[src/rtl/router_pkg.sv]
// Shared types and header/parity helpers for the 1-to-N packet router.
package router_pkg;

    // Helpers work on a wide vector so they serve every DATA_W up to MAX_W.
    localparam int MAX_W = 32;

    typedef enum logic [2:0] {
        ST_IDLE,
        ST_LOAD_HDR,
        ST_LOAD_DATA,
        ST_LOAD_PARITY,
        ST_CHECK,
        ST_DROP
    } state_t;

    function automatic int unsigned addr_width(input int unsigned n_ports);
        return (n_ports < 2) ? 1 : $clog2(n_ports);
    endfunction

    function automatic logic [MAX_W-1:0] hdr_addr(input logic [MAX_W-1:0] hdr, input int unsigned aw);
        return hdr & ((MAX_W'(1) << aw) - MAX_W'(1));
    endfunction

    function automatic logic [MAX_W-1:0] hdr_len(input logic [MAX_W-1:0] hdr, input int unsigned aw);
        return hdr >> aw;
    endfunction

    function automatic logic [MAX_W-1:0] parity_acc(input logic [MAX_W-1:0] acc, input logic [MAX_W-1:0] b);
        return acc ^ b;
    endfunction

endpackage

[src/rtl/router_if.sv]
// Source byte stream and per-destination read ports of the router.
interface router_if #(
    parameter int N_PORTS = 3,
    parameter int DATA_W  = 8
);
    logic                      pkt_valid;
    logic [DATA_W-1:0]         data_in;
    logic                      busy;
    logic                      error;
    logic [N_PORTS-1:0]        read_enb;
    logic [N_PORTS-1:0]        valid_out;
    logic [N_PORTS*DATA_W-1:0] data_out;

    modport master (
        output pkt_valid, data_in, read_enb,
        input  busy, error, valid_out, data_out
    );

    modport slave (
        input  pkt_valid, data_in, read_enb,
        output busy, error, valid_out, data_out
    );
endinterface

[src/rtl/router_fifo.sv]
// First-word-fall-through FIFO with synchronous flush; head reads as 0 when empty.
module router_fifo #(
    parameter int DEPTH = 16,
    parameter int WIDTH = 8
) (
    input  logic             clock,
    input  logic             resetn,
    input  logic             flush,
    input  logic             push,
    input  logic [WIDTH-1:0] din,
    input  logic             pop,
    output logic [WIDTH-1:0] dout,
    output logic             empty,
    output logic             full
);
    localparam int AW = $clog2(DEPTH);
    localparam int CW = AW + 1;

    logic [WIDTH-1:0] mem [DEPTH];
    logic [AW-1:0]    wr_ptr_reg;
    logic [AW-1:0]    rd_ptr_reg;
    logic [CW-1:0]    count_reg;
    logic             push_ok;
    logic             pop_ok;

    assign empty   = (count_reg == '0);
    assign full    = (count_reg == CW'(DEPTH));
    assign push_ok = push && !full;
    assign pop_ok  = pop && !empty;
    assign dout    = empty ? '0 : mem[rd_ptr_reg];

    always_ff @(posedge clock) begin
        if (push_ok) begin
            mem[wr_ptr_reg] <= din;
        end
    end

    always_ff @(posedge clock or negedge resetn) begin
        if (!resetn) begin
            wr_ptr_reg <= '0;
            rd_ptr_reg <= '0;
            count_reg  <= '0;
        end else if (flush) begin
            wr_ptr_reg <= '0;
            rd_ptr_reg <= '0;
            count_reg  <= '0;
        end else begin
            if (push_ok) wr_ptr_reg <= wr_ptr_reg + AW'(1);
            if (pop_ok)  rd_ptr_reg <= rd_ptr_reg + AW'(1);
            count_reg <= count_reg + CW'(push_ok) - CW'(pop_ok);
        end
    end
endmodule

[src/rtl/router_1xn.sv]
// 1-to-N packet router: header decode, per-port FIFOs, parity check, backpressure.
// Optional ROUTER_SOFT_RESET_EN: flush a destination FIFO its reader leaves idle for TIMEOUT cycles.
module router_1xn
    import router_pkg::*;
#(
    parameter int N_PORTS    = 3,
    parameter int DATA_W     = 8,
    parameter int FIFO_DEPTH = 16,
    parameter int TIMEOUT    = 30
) (
    input logic      clock,
    input logic      resetn,
    router_if.slave  bus
);
    localparam int ADDR_W = addr_width(N_PORTS);

    state_t                    state_reg;
    logic [DATA_W-1:0]         hdr_reg;
    logic [DATA_W-1:0]         cnt_reg;
    logic [DATA_W-1:0]         par_reg;
    logic [DATA_W-1:0]         rx_par_reg;
    logic                      error_reg;

    logic [ADDR_W-1:0]         addr;
    logic                      busy;
    logic                      accept;
    logic                      write_en;
    logic                      target_flushed;
    logic [DATA_W-1:0]         push_data;
    logic [N_PORTS-1:0]        empty;
    logic [N_PORTS-1:0]        full;
    logic [N_PORTS-1:0]        push;
    logic [N_PORTS-1:0]        flush;
    logic [N_PORTS-1:0]        valid;
    logic [N_PORTS*DATA_W-1:0] dout;

    assign addr = ADDR_W'(hdr_addr(MAX_W'(hdr_reg), ADDR_W));

    always_comb begin
        busy = 1'b0;
        case (state_reg)
            ST_LOAD_HDR, ST_CHECK:        busy = 1'b1;
            ST_LOAD_DATA, ST_LOAD_PARITY: busy = full[addr];
            default:                      busy = 1'b0;
        endcase
    end

    assign accept    = bus.pkt_valid && !busy;
    assign write_en  = ((state_reg == ST_LOAD_HDR) && !full[addr]) ||
                       (accept && ((state_reg == ST_LOAD_DATA) || (state_reg == ST_LOAD_PARITY)));
    assign push_data = (state_reg == ST_LOAD_HDR) ? hdr_reg : bus.data_in;
    // A flush of the port being written abandons the rest of the packet into DROP.
    assign target_flushed = flush[addr] &&
                            (state_reg inside {ST_LOAD_HDR, ST_LOAD_DATA, ST_LOAD_PARITY});

    for (genvar gi = 0; gi < N_PORTS; gi++) begin : g_port
        assign push[gi]  = write_en && (addr == ADDR_W'(gi));
        assign valid[gi] = !empty[gi];

        router_fifo #(
            .DEPTH(FIFO_DEPTH),
            .WIDTH(DATA_W)
        ) u_fifo (
            .clock (clock),
            .resetn(resetn),
            .flush (flush[gi]),
            .push  (push[gi]),
            .din   (push_data),
            .pop   (bus.read_enb[gi]),
            .dout  (dout[gi*DATA_W +: DATA_W]),
            .empty (empty[gi]),
            .full  (full[gi])
        );
    end

`ifdef ROUTER_SOFT_RESET_EN
    localparam int TW = $clog2(TIMEOUT + 1);

    for (genvar gi = 0; gi < N_PORTS; gi++) begin : g_timeout
        logic [TW-1:0] idle_cnt_reg;

        assign flush[gi] = (idle_cnt_reg == TW'(TIMEOUT));

        always_ff @(posedge clock or negedge resetn) begin
            if (!resetn) begin
                idle_cnt_reg <= '0;
            end else if (flush[gi] || !(valid[gi] && !bus.read_enb[gi])) begin
                idle_cnt_reg <= '0;
            end else begin
                idle_cnt_reg <= idle_cnt_reg + TW'(1);
            end
        end
    end
`else
    assign flush = '0;
`endif

    always_ff @(posedge clock or negedge resetn) begin
        if (!resetn) begin
            state_reg  <= ST_IDLE;
            hdr_reg    <= '0;
            cnt_reg    <= '0;
            par_reg    <= '0;
            rx_par_reg <= '0;
            error_reg  <= 1'b0;
        end else begin
            case (state_reg)
                ST_IDLE: begin
                    if (accept) begin
                        hdr_reg   <= bus.data_in;
                        cnt_reg   <= DATA_W'(hdr_len(MAX_W'(bus.data_in), ADDR_W));
                        par_reg   <= bus.data_in;
                        error_reg <= 1'b0;
                        state_reg <= (hdr_addr(MAX_W'(bus.data_in), ADDR_W) >= MAX_W'(N_PORTS))
                                     ? ST_DROP : ST_LOAD_HDR;
                    end
                end
                ST_LOAD_HDR: begin
                    if (!full[addr]) begin
                        state_reg <= (cnt_reg == '0) ? ST_LOAD_PARITY : ST_LOAD_DATA;
                    end
                    if (target_flushed) state_reg <= ST_DROP;
                end
                ST_LOAD_DATA: begin
                    if (accept) begin
                        par_reg <= DATA_W'(parity_acc(MAX_W'(par_reg), MAX_W'(bus.data_in)));
                        cnt_reg <= cnt_reg - DATA_W'(1);
                        if (cnt_reg == DATA_W'(1)) state_reg <= ST_LOAD_PARITY;
                    end
                    if (target_flushed) state_reg <= ST_DROP;
                end
                ST_LOAD_PARITY: begin
                    if (accept) begin
                        rx_par_reg <= bus.data_in;
                        state_reg  <= ST_CHECK;
                    end else if (target_flushed) begin
                        state_reg <= ST_DROP;
                    end
                end
                ST_DROP: begin
                    // Remaining payload is discarded but still folded into the parity.
                    if (accept) begin
                        if (cnt_reg == '0) begin
                            rx_par_reg <= bus.data_in;
                            state_reg  <= ST_CHECK;
                        end else begin
                            par_reg <= DATA_W'(parity_acc(MAX_W'(par_reg), MAX_W'(bus.data_in)));
                            cnt_reg <= cnt_reg - DATA_W'(1);
                        end
                    end
                end
                ST_CHECK: begin
                    error_reg <= (rx_par_reg != par_reg);
                    state_reg <= ST_IDLE;
                end
                default: state_reg <= ST_IDLE;
            endcase
        end
    end

    assign bus.busy      = busy;
    assign bus.error     = error_reg;
    assign bus.valid_out = valid;
    assign bus.data_out  = dout;
endmodule

[src/flat_wrapper.sv]
// flat-port wrapper written by rule: the top's interface ports become plain ports
module router_1xn_flat import router_pkg::*;
#(
    parameter int N_PORTS    = 3,
    parameter int DATA_W     = 8,
    parameter int FIFO_DEPTH = 16,
    parameter int TIMEOUT    = 30
)
  (clock, resetn, bus_pkt_valid, bus_data_in, bus_read_enb, bus_busy, bus_error, bus_valid_out, bus_data_out);
  router_if #(.N_PORTS(N_PORTS), .DATA_W(DATA_W)) bus_i ();
  input logic clock;
  input logic resetn;
  input wire logic [$bits(bus_i.pkt_valid)-1:0] bus_pkt_valid;
  input wire logic [$bits(bus_i.data_in)-1:0] bus_data_in;
  input wire logic [$bits(bus_i.read_enb)-1:0] bus_read_enb;
  output wire logic [$bits(bus_i.busy)-1:0] bus_busy;
  output wire logic [$bits(bus_i.error)-1:0] bus_error;
  output wire logic [$bits(bus_i.valid_out)-1:0] bus_valid_out;
  output wire logic [$bits(bus_i.data_out)-1:0] bus_data_out;
  assign bus_i.pkt_valid = bus_pkt_valid;
  assign bus_i.data_in = bus_data_in;
  assign bus_i.read_enb = bus_read_enb;
  assign bus_busy = bus_i.busy;
  assign bus_error = bus_i.error;
  assign bus_valid_out = bus_i.valid_out;
  assign bus_data_out = bus_i.data_out;
  router_1xn #(.N_PORTS(N_PORTS), .DATA_W(DATA_W), .FIFO_DEPTH(FIFO_DEPTH), .TIMEOUT(TIMEOUT)) u_core (.clock(clock), .resetn(resetn), .bus(bus_i));
endmodule
[config.mk]
export PLATFORM = asap7
export DESIGN_NAME = router_1xn_flat
export DESIGN_NICKNAME = d
export VERILOG_FILES = /design/src/rtl/router_pkg.sv /design/src/rtl/router_if.sv /design/src/rtl/router_fifo.sv /design/src/rtl/router_1xn.sv /design/src/flat_wrapper.sv
export SDC_FILE = /design/constraint.sdc
export NUM_CORES = 1
export LEC_CHECK = 0
export BUFFER_PORTS_ARGS = -buffer_cell BUFx2_ASAP7_75t_R
export CAP_MARGIN = 15
export CORE_ASPECT_RATIO = 1.2
export CORE_UTILIZATION = 38
export CORNER = TC
export DETAILED_ROUTE_END_ITERATION = 8
export PLACE_DENSITY = 0.58
export SLEW_MARGIN = 20
export SYNTH_ARGS = -nofsm -noshare
export SYNTH_HDL_FRONTEND = slang
export SYNTH_SLANG_ARGS = --single-unit
[constraint.sdc]
# times in ps, capacitances in fF
create_clock -name clock -period 790 [get_ports clock]
set_clock_uncertainty 15 [all_clocks]
set_input_delay 118.5 -clock clock [delete_from_list [all_inputs] [get_ports clock]]
set_output_delay 118.5 -clock clock [all_outputs]
set_load 10 [all_outputs]
---- Yosys cells after proc, flatten, opt, wreduce, memory -nomap -nowiden ----
Memory sizes are Yosys's and may differ from the RTL's.
Index checks and enable logic that the tools add are counted.
operators by class
  $add $sub $neg .......................... 13
  $lt $le $gt $ge ......................... 2
  equal/unequal tests ..................... 22
  mux-type cells .......................... 43
  bitwise gates (word level) .............. 1
  reduce and logical (&&, ||, !) cells .... 40
operator list
  operator               number
  $mux W8                14
  $pmux W8 S3            2
  $mux W3                11
  $add A4 B1 Y4 const B  6
  $pmux W8 S2            1
  $add A5 B1 Y5          3
  $eq A5 B5 Y1 const B   3
  $logic_not A5 Y1       3
  $pmux W3 S5            1
  $sub A5 B1 Y5          3
  $logic_and A1 B1 Y1    13
  $mux W1                10
  $ne A2 B1 Y1 const B   5
  $eq A8 B1 Y1 const B   1
  $logic_not A1 Y1       8
  $logic_not A8 Y1       1
  $ne A8 B8 Y1           1
  $sub A8 B1 Y8 const B  1
  $xor A8 B8 Y8          1
  $reduce_and A7 Y1      1
  $eq A3 B2 Y1 const B   2
  $eq A3 B3 Y1 const B   2
  $ne A3 B1 Y1 const B   2
  $ne A3 B2 Y1 const B   2
  other kinds (17)       24
storage, ports and cells
  register bits ........................... 75
  RAM bits ................................ 384
  memories kept ........................... 3
memory list
  memory                       words  bits a word  read ports  clocked after memory_dff  wr ports  line               RTL
  u_core.g_port[0].u_fifo.mem  16     8            1           0                         1         router_fifo.sv:19  logic [WIDTH-1:0] mem [DEPTH];
  u_core.g_port[1].u_fifo.mem  16     8            1           0                         1         router_fifo.sv:19
  u_core.g_port[2].u_fifo.mem  16     8            1           0                         1         router_fifo.sv:19

---- Logic depth before layout (Yosys ltp) ----
Gate-level depths: netlist (run 1).
  depth in word-level cells ............... 12
  gate-level depth with buffers ........... 13
  depth with buffers taken out ............ 11

---- By module ----
Synthesis (run 1) repeated with hierarchy kept, for this count alone.
second synthesis, totals
  cells, all modules ...................... 2616
  area total of the unflattened synthesis .. 336.725 µm²
modules (own cells, without submodules)
  module                                      times used  cells each  area each (µm²)
  router_fifo at u_core.g_port[0].u_fifo ...  2           789         100.835
  router_fifo at u_core.g_port[2].u_fifo      1           795         100.515
  router_1xn                                  1           243         34.540

---- Least setup slack after synthesis (run 1) ----
OpenSTA, ideal clock, no wires.
  kind .................................... input to register
  start ................................... input bus_pkt_valid
  end ..................................... register u_core.g_port[0].u_fifo.count_reg[4]
  setup time .............................. 18.9 ps
  arrival time ............................ 439.2 ps
  data required time ...................... 756.1 ps
  setup slack ............................. 316.9 ps
  cell stages on the path ................. 11
  path buffers ............................ 2
  cells stage by stage .................... BUFx2 > NAND2x1 > AO211x2 > BUFx6f > XNOR2x2 > OR2x2 > FAx1 > INVx1 > OR4x1 > OA21x2 > XNOR2x2
on the way
  cells in the longest elaborated chain, start to end .. 7
ends and longest elaborated chain
  element                 line                RTL
  start: declaration      flat_wrapper.sv:13  input wire logic [$bits(bus_i.pkt_valid)-1:0] bus_pkt_valid;
  $logic_and A1 B1 Y1     router_1xn.sv:48    assign accept = bus.pkt_valid && !busy;
  $logic_and A1 B1 Y1     router_1xn.sv:50    (accept && ((state_reg == ST_LOAD_DATA) || (state_reg == ST_LOAD_PARITY)));
  $logic_or A1 B1 Y1      router_1xn.sv:49    assign write_en = ((state_reg == ST_LOAD_HDR) && !full[addr]) ||
  $logic_and A1 B1 Y1     router_1xn.sv:57    assign push[gi] = write_en && (addr == ADDR_W'(gi));
  $logic_and A1 B1 Y1     router_fifo.sv:28   assign push_ok = push && !full;
  $add A5 B1 Y5           router_fifo.sv:50   count_reg <= count_reg + CW'(push_ok) - CW'(pop_ok);
  $sub A5 B1 Y5           router_fifo.sv:50
  end signal: assignment  router_fifo.sv:50
  end: declaration        router_fifo.sv:22   logic [CW-1:0] count_reg;
Every way passes these cells.
A chain may end at the register's enable or synchronous reset.

---- Final worst setup path (run 1) ----
  start ................................... register u_core.g_port[1].u_fifo.rd_ptr_reg[2]
  end ..................................... output bus_data_out[15]
on the way
  cells in the longest elaborated chain, start to end .. 2
ends and longest elaborated chain
  element                   line                RTL
  start: declaration        router_fifo.sv:21   logic [AW-1:0] rd_ptr_reg;
  start signal: assignment  router_fifo.sv:49   if (pop_ok) rd_ptr_reg <= rd_ptr_reg + AW'(1);
  $mem_v2 Z16 W8            n/a
  $mux W8                   router_fifo.sv:30   assign dout = empty ? '0 : mem[rd_ptr_reg];
  end: declaration          flat_wrapper.sv:19  output wire logic [$bits(bus_i.data_out)-1:0] bus_data_out;
Every way passes these cells.

==> results of run 1 <==
final timing paths:
| check | end | slack (ps) | depth (start not counted) | startpoint |
|---|---|---|---|---|
| min | u_core.rx_par_reg[7]$_DFFE_PN0P_ | 11 | 1 | resetn |
| min reg2reg | u_core.g_port[2].u_fifo.mem[8][0]$_DFFE_PP_ | 39 | 1 | u_core.g_port[2].u_fifo.mem[8][0]$_DFFE_PP_ |
| max | bus_data_out[15] | 166 | 5 | u_core.g_port[1].u_fifo.rd_ptr_reg[2]$_DFFE_PN0P_ |
| max in group asynchronous | u_core.g_port[0].u_fifo.count_reg[0]$_DFF_PN0_ | 597 | 2 | resetn |
| min in group clock | u_core.hdr_reg[5]$_DFFE_PN0P_ | 35 | 2 | bus_data_in[5] |
| max reg2reg | u_core.g_port[2].u_fifo.mem[15][3]$_DFFE_PP_ | 236 | 7 | u_core.state_reg[1]$_DFFE_PN0P_ |
layer usage:
layer | GRT usage [%] | part of all wire (%)
M7 | 0 | 0
M6 | 0 | 0
M5 | 0.913 | 1.2
M4 | 1.21 | 6.4
M3 | 16.7 | 50
M2 | 20.4 | 43
through the flow:
step | instances | setup WS, ps
final | 2880 | 166
after global routing | 2880 | 142
after CTS | 2878 | 158
after global placement | 2828 | 250
after detailed placement | 2828 | 249
after floorplan | 2712 | 317
area by class of cell:
class                   count  area, sq um
inverters                 247         10.8
well taps                 303         8.84
clock buffers              43         12.1
flip-flops and latches    459          140
fillers                  4258          541
repair buffers             63         5.72
multi-input cells        1683          167
tie cells                  75         3.28
clock inverters             7         1.34
cells in the final DEF, fill, tap and decap left out, types with 5 or more instances in the layout:
cell,instances
NAND2x1,552
OA21x2,404
DFFHQNx1,384
INVx1,247
OA211x2,195
OR3x1,136
DFFASRHQNx1,75
TIEHIx1,75
AND3x1,70
AO21x1,64
BUFx2,43
XNOR2x2,41
OR4x1,39
AOI21x1,31
NOR2x1,26
BUFx16f,24
AND2x2,21
OAI21x1,19
AND4x1,17
BUFx3,17
AO22x1,11
OR2x2,9
AO21x2,8
BUFx24,7
XOR2x2,5
OR5x1,5
BUFx4f,5
BUFx10,5
power by group:
| part | internal, mW | switching (mW) | leakage (nW) |
|---|---|---|---|
| sequential | 1.12 | 0.225 | 98.9 |
| combinational | 0.875 | 0.975 | 177 |
| clock | 0.331 | 0.262 | 20.2 |
| total | 2.32 | 1.46 | 296 |
worst max-delay path, stage by stage (launching register included):
cell	delay, ps
DFFASRHQNx1	129
INVx1	111
OR3x1	59
AND3x1	21
OA21x2	26
BUFx2	36
cells by family after synthesis:
group                    Yosys count  share of synthesized area (%)
AO/OA/AOI/OAI                    747                           23.5
XOR/XNOR                          46                           2.17
adder cells (fa/ha/maj)            3                          0.180
buffers and inverters            495                           9.63
flip-flops                       459                           41.3
other                              1                         0.0129
AND/OR/NAND/NOR                  887                           23.2
==> flow_summary.yaml, run 1 <==
final_layout:
  diodes: 0
  drive_gt1_share_pct: 31.4
  syn_to_final_growth_pct: 2.75
  largest_reg_flops: 384
  finish.utilization_pct: 39.3
  nets: 2573
  post-route-cell-area_sq_um: 350
die:
  die_y_um: 34.8
  die_area_sq_um: 1020
  io-pin-count: 43
  rows: 121
  die_w_um: 29.3
  initial_core_util_pct: 38.2
  coreArea_sq_um: 891
routing:
  drc: 0
  m3_length_mm: 3.53
  wl_m2_mm: 3.02
  vias: 22200
  drt_wl_total_mm: 7.09
  via_per_inst: 7.72
  wl_m4_um: 452
  dr.pass1.iters: 4
  ant_nets: 0
  drtIter0Drc: 560
  wl_per_cell_um: 2.46
flow_run:
  max-cap-violations: 0
placement:
  gp_congestion: 0.552
  portBuffers: 42
  hpwl_mm: 4.43
  placed_area_sq_um: 335
worst_setup_path:
  crit_type: "flip-flop to output port"
  worstPathMaxFanout: 18
  crit_required_ps: 657
  cp-end-kind: "output port"
  start_kind: "flip-flop"
  cp.arrival_ps: 491
power_and_ir_drop:
  vdd_drop_max_uv: 5180
  power.density_nw_per_um2: 10800
  p_leak_nw: 296
  power.total_mw: 3.79
yosys:
  syn_area_sq_um: 340
  synth_top_area_cell: "DFFHQNx1"
  ys_ff_latch: 459
  yosys.area.top_type_share_pct: 32.9
  synthFlopType: "DFFHQNx1"
  syn_inst: 2638
  async_flop_share_pct: 16.3
  synth_area_leaders: "DFFHQNx1, NAND2x1, OA21x2, DFFASRHQNx1, OA211x2"
  ys_types: 42
  yosysSeqAreaShare_pct: 41.3
  synth.top_cells.by_count: "NAND2x1, OA21x2, DFFHQNx1"
  yosys.cell_count.top_type: "NAND2x1"
  syn_avg_cell_area_sq_um: 0.129
  yosysWarnings: 1
run_status:
  status: "finished, final reports clean"
global_route:
  grtUsageTotal_pct: 8.09
  first_global_vias: 19600
  grt_max_degree: 132
  grt_pass1_wl_mm: 10.9
  grt_overflow_total: 0
timing:
  setup-tns-final_ps: 0
  hold_slack_ps: 10.5
  period_share_pct: 79.0
  final_max_slew_viol_count: 0
  rsz0062_at_grt: "false"
  post-route-min-period_ps: 624
  maxSlewHeadroom_pct: 26.5
  setup_viol: 0
  hold_viol_final: 0
  max_clock_freq_mhz: 1600
  worst_pin_slew_ps: 235
clocking:
  cts_setup_buffers: 0
  cts_root_buf: "BUFx8"
  clock-sinks: 459
  cts_buffers: 27
  clock_latency_ps: 103
  ctsHoldBuffers: 0
  clockBufferDepth: 3
  cts_resized: 0
  cts_tree: "built"
  htree_levels: 1
  clk_pin_slew_ps: 18
min_path:
  hold_path_class: "input pin to async pin"
(Power assumes the default switching activity.)
==> inputs of run 2 (changes only) <==
- ABC_AREA: default -> 1
- PLACE_DENSITY: 0.58 -> 0.6
- clock period: 790 -> 500 ps (I/O delays scaled with it)
==> run 2 against run 1 <==
Clock power is 47% higher. Hold slack worse by 2.3 ps. First-iteration DRC count is 17% higher. Worst setup slack worse by 160 ps. Via count is 10% higher. Synthesized cell count is 4.9% higher. Sequential cell count stayed put. Sequential power is 49% higher. Routed wire length is 18% higher. Sequential share of layout area is 4.4 points lower. Cell area is 12% higher. Non-clock buffer count is 127 higher. Critical path type is now flip-flop to flip-flop. Largest cell class unchanged. Largest power group unchanged.
==> flow_summary.yaml, run 2 <==
yosys:
  synth_fa_ha_area_share_pct: 0.167
  synth_top_area_cell: "DFFHQNx1"
  synth.top_cells.by_count: "NAND2x1, DFFHQNx1, AO21x1"
  syn_area_sq_um: 367
  yosys.area_share.simple_pct: 27.0
  yosys.cell_count.top_type: "NAND2x1"
  synth_comb_area_leader: "simple AND/OR/NAND/NOR gates"
  yosysWarnings: 1
  synth_area_leaders: "DFFHQNx1, NAND2x1, AO21x1, NAND3x1, DFFASRHQNx1"
  ys_ff_latch: 459
  synth_compound_area_share_pct: 24.4
  yosysSeqAreaShare_pct: 38.2
  yosys.area.top_type_share_pct: 30.5
  syn_inst: 2768
  ys_types: 40
  async_flop_share_pct: 16.3
  synth-xor-area-share_pct: 2.23
  syn_avg_cell_area_sq_um: 0.133
  synthFlopType: "DFFHQNx1"
global_route:
  m3_usage_pct: 19.7
  top_usage_layer: "M2"
  grt_pass1_wl_mm: 12.6
  grtUsagem4_pct: 1.21
  first_global_vias: 22300
  grt_max_degree: 76
  grt_overflow_total: 0
  grtUsagem2_pct: 20.8
  grtUsageTotal_pct: 8.95
final_layout:
  stdcell_count: 3169
  syn_to_final_growth_pct: 6.97
  layout_commonest_cell: "NAND2x1"
  nets: 2852
  diodes: 0
  post-route-cell-area_sq_um: 393
  largest_reg_flops: 384
  drive_gt1_share_pct: 16.5
  final_cell_mix: "NAND2x1, DFFHQNx1, AO21x1"
routing:
  ant_nets: 0
  via_per_inst: 7.74
  drtIter0Drc: 655
  vias: 24500
  drc: 0
  wl_per_cell_um: 2.63
  dr.pass1.iters: 4
  drt_wl_total_mm: 8.33
timing:
  final_max_slew_viol_count: 0
  rsz0062_at_grt: "true"
  setup_viol: 0
  period_share_pct: 99.0
  hold_viol_final: 0
  worst_pin_slew_ps: 175
  post-route-min-period_ps: 495
  max_clock_freq_mhz: 2020
  setup_slack_ps: 4.86
  maxSlewHeadroom_pct: 45.4
placement:
  portBuffers: 42
  placed_cells: 3080
  placed_area_sq_um: 376
  pre_cts_ws_ps: 9.17
  gp_congestion: 0.575
  hpwl_mm: 5.54
worst_setup_path:
  reg2reg_to: "u_core.g_port[0].u_fifo.mem[9][6]$_DFFE_PP_"
  cp.arrival_ps: 564
  cp-end-kind: "flip-flop"
  crit_required_ps: 569
  crit_type: "flip-flop to flip-flop"
  r2r_slack_ps: 5
  reg2reg_depth: 13
  crit_end: "u_core.g_port[0].u_fifo.mem[9][6]$_DFFE_PP_"
  worstPathMaxFanout: 64
  crit_start: "u_core.g_port[0].u_fifo.count_reg[1]$_DFF_PN0_"
  start_kind: "flip-flop"
  r2r-start: "u_core.g_port[0].u_fifo.count_reg[1]$_DFF_PN0_"
clocking:
  cts_tree: "built"
  clock_latency_ps: 106
  cts_buffers: 27
  cts_root_buf: "BUFx8"
  clock-sinks: 459
  clockBufferDepth: 3
  htree_levels: 1
  clk_pin_slew_ps: 18
power_and_ir_drop:
  power.density_nw_per_um2: 16200
  p_int_mw: 3.51
  p_clk_share_pct: 13.7
  combPwrFrac_pct: 55.0
  switchingPower_mw: 2.86
  p_leak_nw: 312
  power_frac_seq_pct: 31.4
  swShare_pct: 44.9
  vdd_drop_max_uv: 5220
die:
  io-pin-count: 43
  die_area_sq_um: 1100
  die_y_um: 36.1
  die_w_um: 30.4
  coreArea_sq_um: 957
  initial_core_util_pct: 38.4
  rows: 125
min_path:
  hold_path_class: "input pin to flip-flop"
flow_run:
  max-cap-violations: 0
run_status:
  status: "finished, final reports clean"
==> run 2: cell type report <==
cell class,instances,area (sq um)
clock buffers,40,10.5
well taps,313,9.13
repair buffers,190,18.8
inverters,259,11.7
flip-flops and latches,459,140
tie cells,75,3.28
clock inverters,10,1.47
fillers,4433,564
multi-input cells,1823,198
==> run 2: kinds of logic (layout without fill, tap and decap cells) <==
group | count (synthesis) | count (layout)
other | 1 | 75
flip-flops | 459 | 459
XOR/XNOR | 51 | 51
adder cells (fa/ha/maj) | 3 | 3
AND/OR/NAND/NOR | 941 | 941
AO/OA/AOI/OAI | 828 | 828
buffers and inverters | 485 | 499
==> run 2: what timing repair did <==
action	4_1_cts	5_1_grt
endpoints found under the hold margin	99	0
gates resized for setup	40	47
pin swaps	1	9
hold buffers	18	0
cloned	2	1
endpoints found under the setup margin	24	58
setup buffers	7	13
==> run 2: per-layer routing <==
metal | part of all wire (%) | routed length [um]
M2 | 38 | 3190
M7 | 0 | 0
M3 | 53 | 4410
M4 | 7.2 | 596
M5 | 1.7 | 138
M6 | 0 | 0
==> run 2: critical path, stage by stage (launching register included) <==
cell         delay, ps
DFFASRHQNx1         80
NAND2x2             19
NOR2x1              19
NAND2x1             12
NAND2x1             20
OAI21x1             21
NAND3x2             29
OAI21x1             30
NAND2x2             26
BUFx3               39
NOR3x2              18
BUFx10              38
AO21x1              47
NAND2x1             12
==> run 2: per-stage QoR <==
step           util [%]  hold slack (ps)  TNS (ps)  power [mW]
2_1_floorplan         -             34.3     -2.93        4.86
3_3_place_gp       39.3             35.5         0        5.39
3_5_place_dp       39.3             35.9         0        5.42
4_1_cts            40.8            0.828         0        6.32
5_1_grt            41.1             2.91     -11.4        6.58
6_report           41.1             8.22         0        6.38
==> run 2: how the worst min path moves through the flow <==
stage	from	endpoint	slack [ps]	cells past startpoint
CTS	bus_data_in[3]	u_core.par_reg[3]$_DFFE_PN0P_	0.8	4
floorplan	u_core.g_port[0].u_fifo.mem[2][5]$_DFFE_PP_	u_core.g_port[0].u_fifo.mem[2][5]$_DFFE_PP_	34	1
global route	bus_data_in[2]	u_core.par_reg[2]$_DFFE_PN0P_	3	4
detailed placement	u_core.g_port[0].u_fifo.mem[2][6]$_DFFE_PP_	u_core.g_port[0].u_fifo.mem[2][6]$_DFFE_PP_	36	1
finish	bus_data_in[4]	u_core.par_reg[4]$_DFFE_PN0P_	8	4
global placement	u_core.g_port[0].u_fifo.mem[2][5]$_DFFE_PP_	u_core.g_port[0].u_fifo.mem[2][5]$_DFFE_PP_	36	1
==> run 2: power groups by stage <==
stage | sequential (mW) | combinational (mW) | clock, mW
3_3_place_gp | 2.04 | 3.35 | 0
4_1_cts | 2.00 | 3.44 | 0.879
5_1_grt | 2.02 | 3.65 | 0.910
6_report | 2.00 | 3.50 | 0.871
3_5_place_dp | 2.05 | 3.37 | 0
2_1_floorplan | 2.00 | 2.86 | 0
==> inputs of run 3 (changes only) <==
- SYNTH_HIERARCHICAL: default -> 1
- SYNTH_MINIMUM_KEEP_SIZE: default -> 0
==> run 3 against run 2 <==
Routed wire length fell by 13%. Register-to-register slack improved by 4 ps. Maximum frequency rose by 0.81%. Combinational power fell by 38%. Via count fell by 8.2%. Critical path depth rose by 7. Core utilization fell by 0.15 points. Total power fell by 32%. Synthesized cell count fell by 7.3%. Die area fell by 5.9%. Sequential power fell by 31%. Highest routed layer unchanged.
==> flow_summary.yaml, run 3 <==
yosys:
  yosysWarnings: 36
  ys_ff_latch: 459
  yosysSeqAreaShare_pct: 40.8
  syn_area_sq_um: 344
  yosys.cell_count.top_type: "AO21x1"
  synthFlopType: "DFFHQNx1"
  synth_area_leaders: "DFFHQNx1, AO21x1, AOI21x1, DFFASRHQNx1, OAI21x1"
  ys_types: 37
  synth_compound_area_share_pct: 34.6
  yosys.area_share.simple_pct: 16.9
  syn_inst: 2565
  synth_top_area_cell: "DFFHQNx1"
  async_flop_share_pct: 16.3
  yosys.area.top_type_share_pct: 32.5
  synth_fa_ha_area_share_pct: 0.178
  synth.top_cells.by_count: "AO21x1, DFFHQNx1, AOI21x1"
  synth_comb_area_leader: "compound AO/OA/AOI/OAI gates"
  synth-xor-area-share_pct: 1.07
  syn_avg_cell_area_sq_um: 0.134
die:
  die_y_um: 35.0
  die_w_um: 29.5
  io-pin-count: 43
  rows: 121
  die_area_sq_um: 1030
  coreArea_sq_um: 896
  initial_core_util_pct: 38.4
placement:
  placed_cells: 2870
  hpwl_mm: 4.88
  gp_congestion: 0.553
  placed_area_sq_um: 353
  portBuffers: 42
routing:
  dr.pass1.iters: 4
  drc: 0
  wl_m2_mm: 2.94
  wl_m4_um: 428
  m3_length_mm: 3.79
  via_per_inst: 7.66
  wl_per_cell_um: 2.47
  drt_wl_total_mm: 7.26
  vias: 22500
  ant_nets: 0
  drtIter0Drc: 440
  highest_layer: "M5"
worst_setup_path:
  worstPathMaxFanout: 3
  crit_type: "flip-flop to flip-flop"
  cp.arrival_ps: 551
  cp-end-kind: "flip-flop"
  crit_required_ps: 560
  start_kind: "flip-flop"
run_status:
  status: "finished, final reports clean"
clocking:
  clock_latency_ps: 100
  clock-sinks: 459
  cts_tree: "built"
  clk_pin_slew_ps: 20
  clockBufferDepth: 3
  cts_root_buf: "BUFx8"
  htree_levels: 1
  cts_buffers: 25
final_layout:
  layout_commonest_cell: "AO21x1"
  drive_gt1_share_pct: 19.9
  nets: 2635
  syn_to_final_growth_pct: 6.52
  stdcell_count: 2940
  largest_reg_flops: 384
  fill_cells: 4272
  post-route-cell-area_sq_um: 367
  final_cell_mix: "AO21x1, DFFHQNx1, AOI21x1"
  diodes: 0
power_and_ir_drop:
  vdd_drop_max_uv: 6140
  power.density_nw_per_um2: 11900
  p_leak_nw: 331
  power.total_mw: 4.35
timing:
  max_clock_freq_mhz: 2040
  final_max_slew_viol_count: 0
  post-route-min-period_ps: 491
  setup-tns-final_ps: 0
  period_share_pct: 98.2
  rsz0062_at_grt: "true"
  hold_viol_final: 0
  worst_pin_slew_ps: 220
  maxSlewHeadroom_pct: 31.1
  setup_viol: 0
global_route:
  grtUsageTotal_pct: 8.38
  first_global_vias: 20700
  grt_pass1_wl_mm: 11.3
  grt_overflow_total: 0
  grt_max_degree: 67
flow_run:
  max-cap-violations: 0
min_path:
  hold_path_class: "input pin to async pin"
## run 3: changes by cell type after synthesis, sizes merged, moves of 24 or more
cell    delta
NAND2    -149
NOR2     +121
AOI21    +249
OAI21     -24
OA21     +119
INV      -147
BUF       -36
AO21     +140
AO221     -46
OR3      -166
AOI221    -38
OA211     -56
NAND3    -161
## run 3: worst paths after layout
check                                                          startpoint                                           endpoint  cells after the start  slack [ps]
max in group asynchronous                                          resetn  u_core/g_port[1].u_fifo/wr_ptr_reg[3]$_DFFE_PN0P_                      3         345
setup / recovery           u_core/g_port[2].u_fifo/count_reg[0]$_DFF_PN0_     u_core/g_port[2].u_fifo/count_reg[4]$_DFF_PN0_                     20           9
min in group clock                                         bus_data_in[2]                      u_core/hdr_reg[2]$_DFFE_PN0P_                      3          10
setup reg to reg           u_core/g_port[2].u_fifo/count_reg[0]$_DFF_PN0_     u_core/g_port[2].u_fifo/count_reg[4]$_DFF_PN0_                     20           9
hold / removal                                                     resetn                      u_core/cnt_reg[4]$_DFFE_PN0P_                      2           2
hold reg to reg               u_core/g_port[2].u_fifo/mem[6][6]$_DFFE_PP_        u_core/g_port[2].u_fifo/mem[6][6]$_DFFE_PP_                      1          38
## run 3: final cells by class
| class | instances | area, sq um | share of cell area (%) |
|---|---|---|---|
| Tie cell | 78 | 3.41 | 0.931 |
| Clock inverter | 6 | 0.802 | 0.219 |
| Clock buffer | 40 | 9.91 | 2.70 |
| Inverter | 112 | 5.39 | 1.47 |
| Multi-Input combinational cell | 1799 | 185 | 50.4 |
| Sequential cell | 459 | 140 | 38.3 |
| Tap cell | 303 | 8.84 | 2.41 |
| Timing Repair Buffer | 143 | 13.1 | 3.56 |
## run 3: per-layer routing
metal / track usage, % / up-vias
M1: - / 8690
M2: 20.3 / 12900
M3: 18.1 / 834
M4: 1.02 / 69
M5: 1.11 / 0
M6: 0 / 0
M7: 0 / -
## run 3: critical path: stages, from the launching register on
cell	delay (ps)
DFFASRHQNx1	66
AND2x4	29
NAND2x2	12
NOR2x1	13
NAND3x1	24
INVx3	14
NOR2x2	12
OAI21x1	16
NOR2x2	17
NAND2x2	15
AOI21x1	19
INVx1	14
AOI21x1	18
NAND2x1	14
AO21x2	30
FAx1	28
INVx1	18
OR2x2	27
OA21x2	26
AOI21x1	12
OA21x2	22
## run 3: through the flow
stage                     worst slack (ps)  utilization, %  hold WS (ps)
after floorplan                       -120               -          36.3
after global placement                7.85            39.4          37.6
after detailed placement              2.61            39.4          38.2
after CTS                           0.0457            40.7          3.12
after global routing                 -10.2            40.9          3.79
final                                 8.84            40.9          1.67
## run 3: timing repair
| item | 4_1_cts | 5_1_grt |
|---|---|---|
| setup buffers | 1 | 12 |
| resized for setup | 5 | 22 |
| hold endpoints to repair | 48 | 0 |
| endpoints found under the setup margin | 12 | 76 |
| pin swaps | 3 | 13 |
| hold buffers | 11 | 0 |
## run 3: report_power, final
group          internal [mW]  total [mW]  switching (mW)  leakage, nW
clock network          0.417       0.806           0.389         15.9
logic                  0.745        2.17            1.42          222
registers               1.27        1.38           0.108         93.9
## run 3: cells by family (layout without fill, tap and decap cells)
kind of cell	Yosys count	in the layout
compound gates	1171	1171
simple gates	602	602
flops	459	459
buf+inv	302	301
xor+xnor	23	23
other cells	5	78
fa+ha+maj	3	3
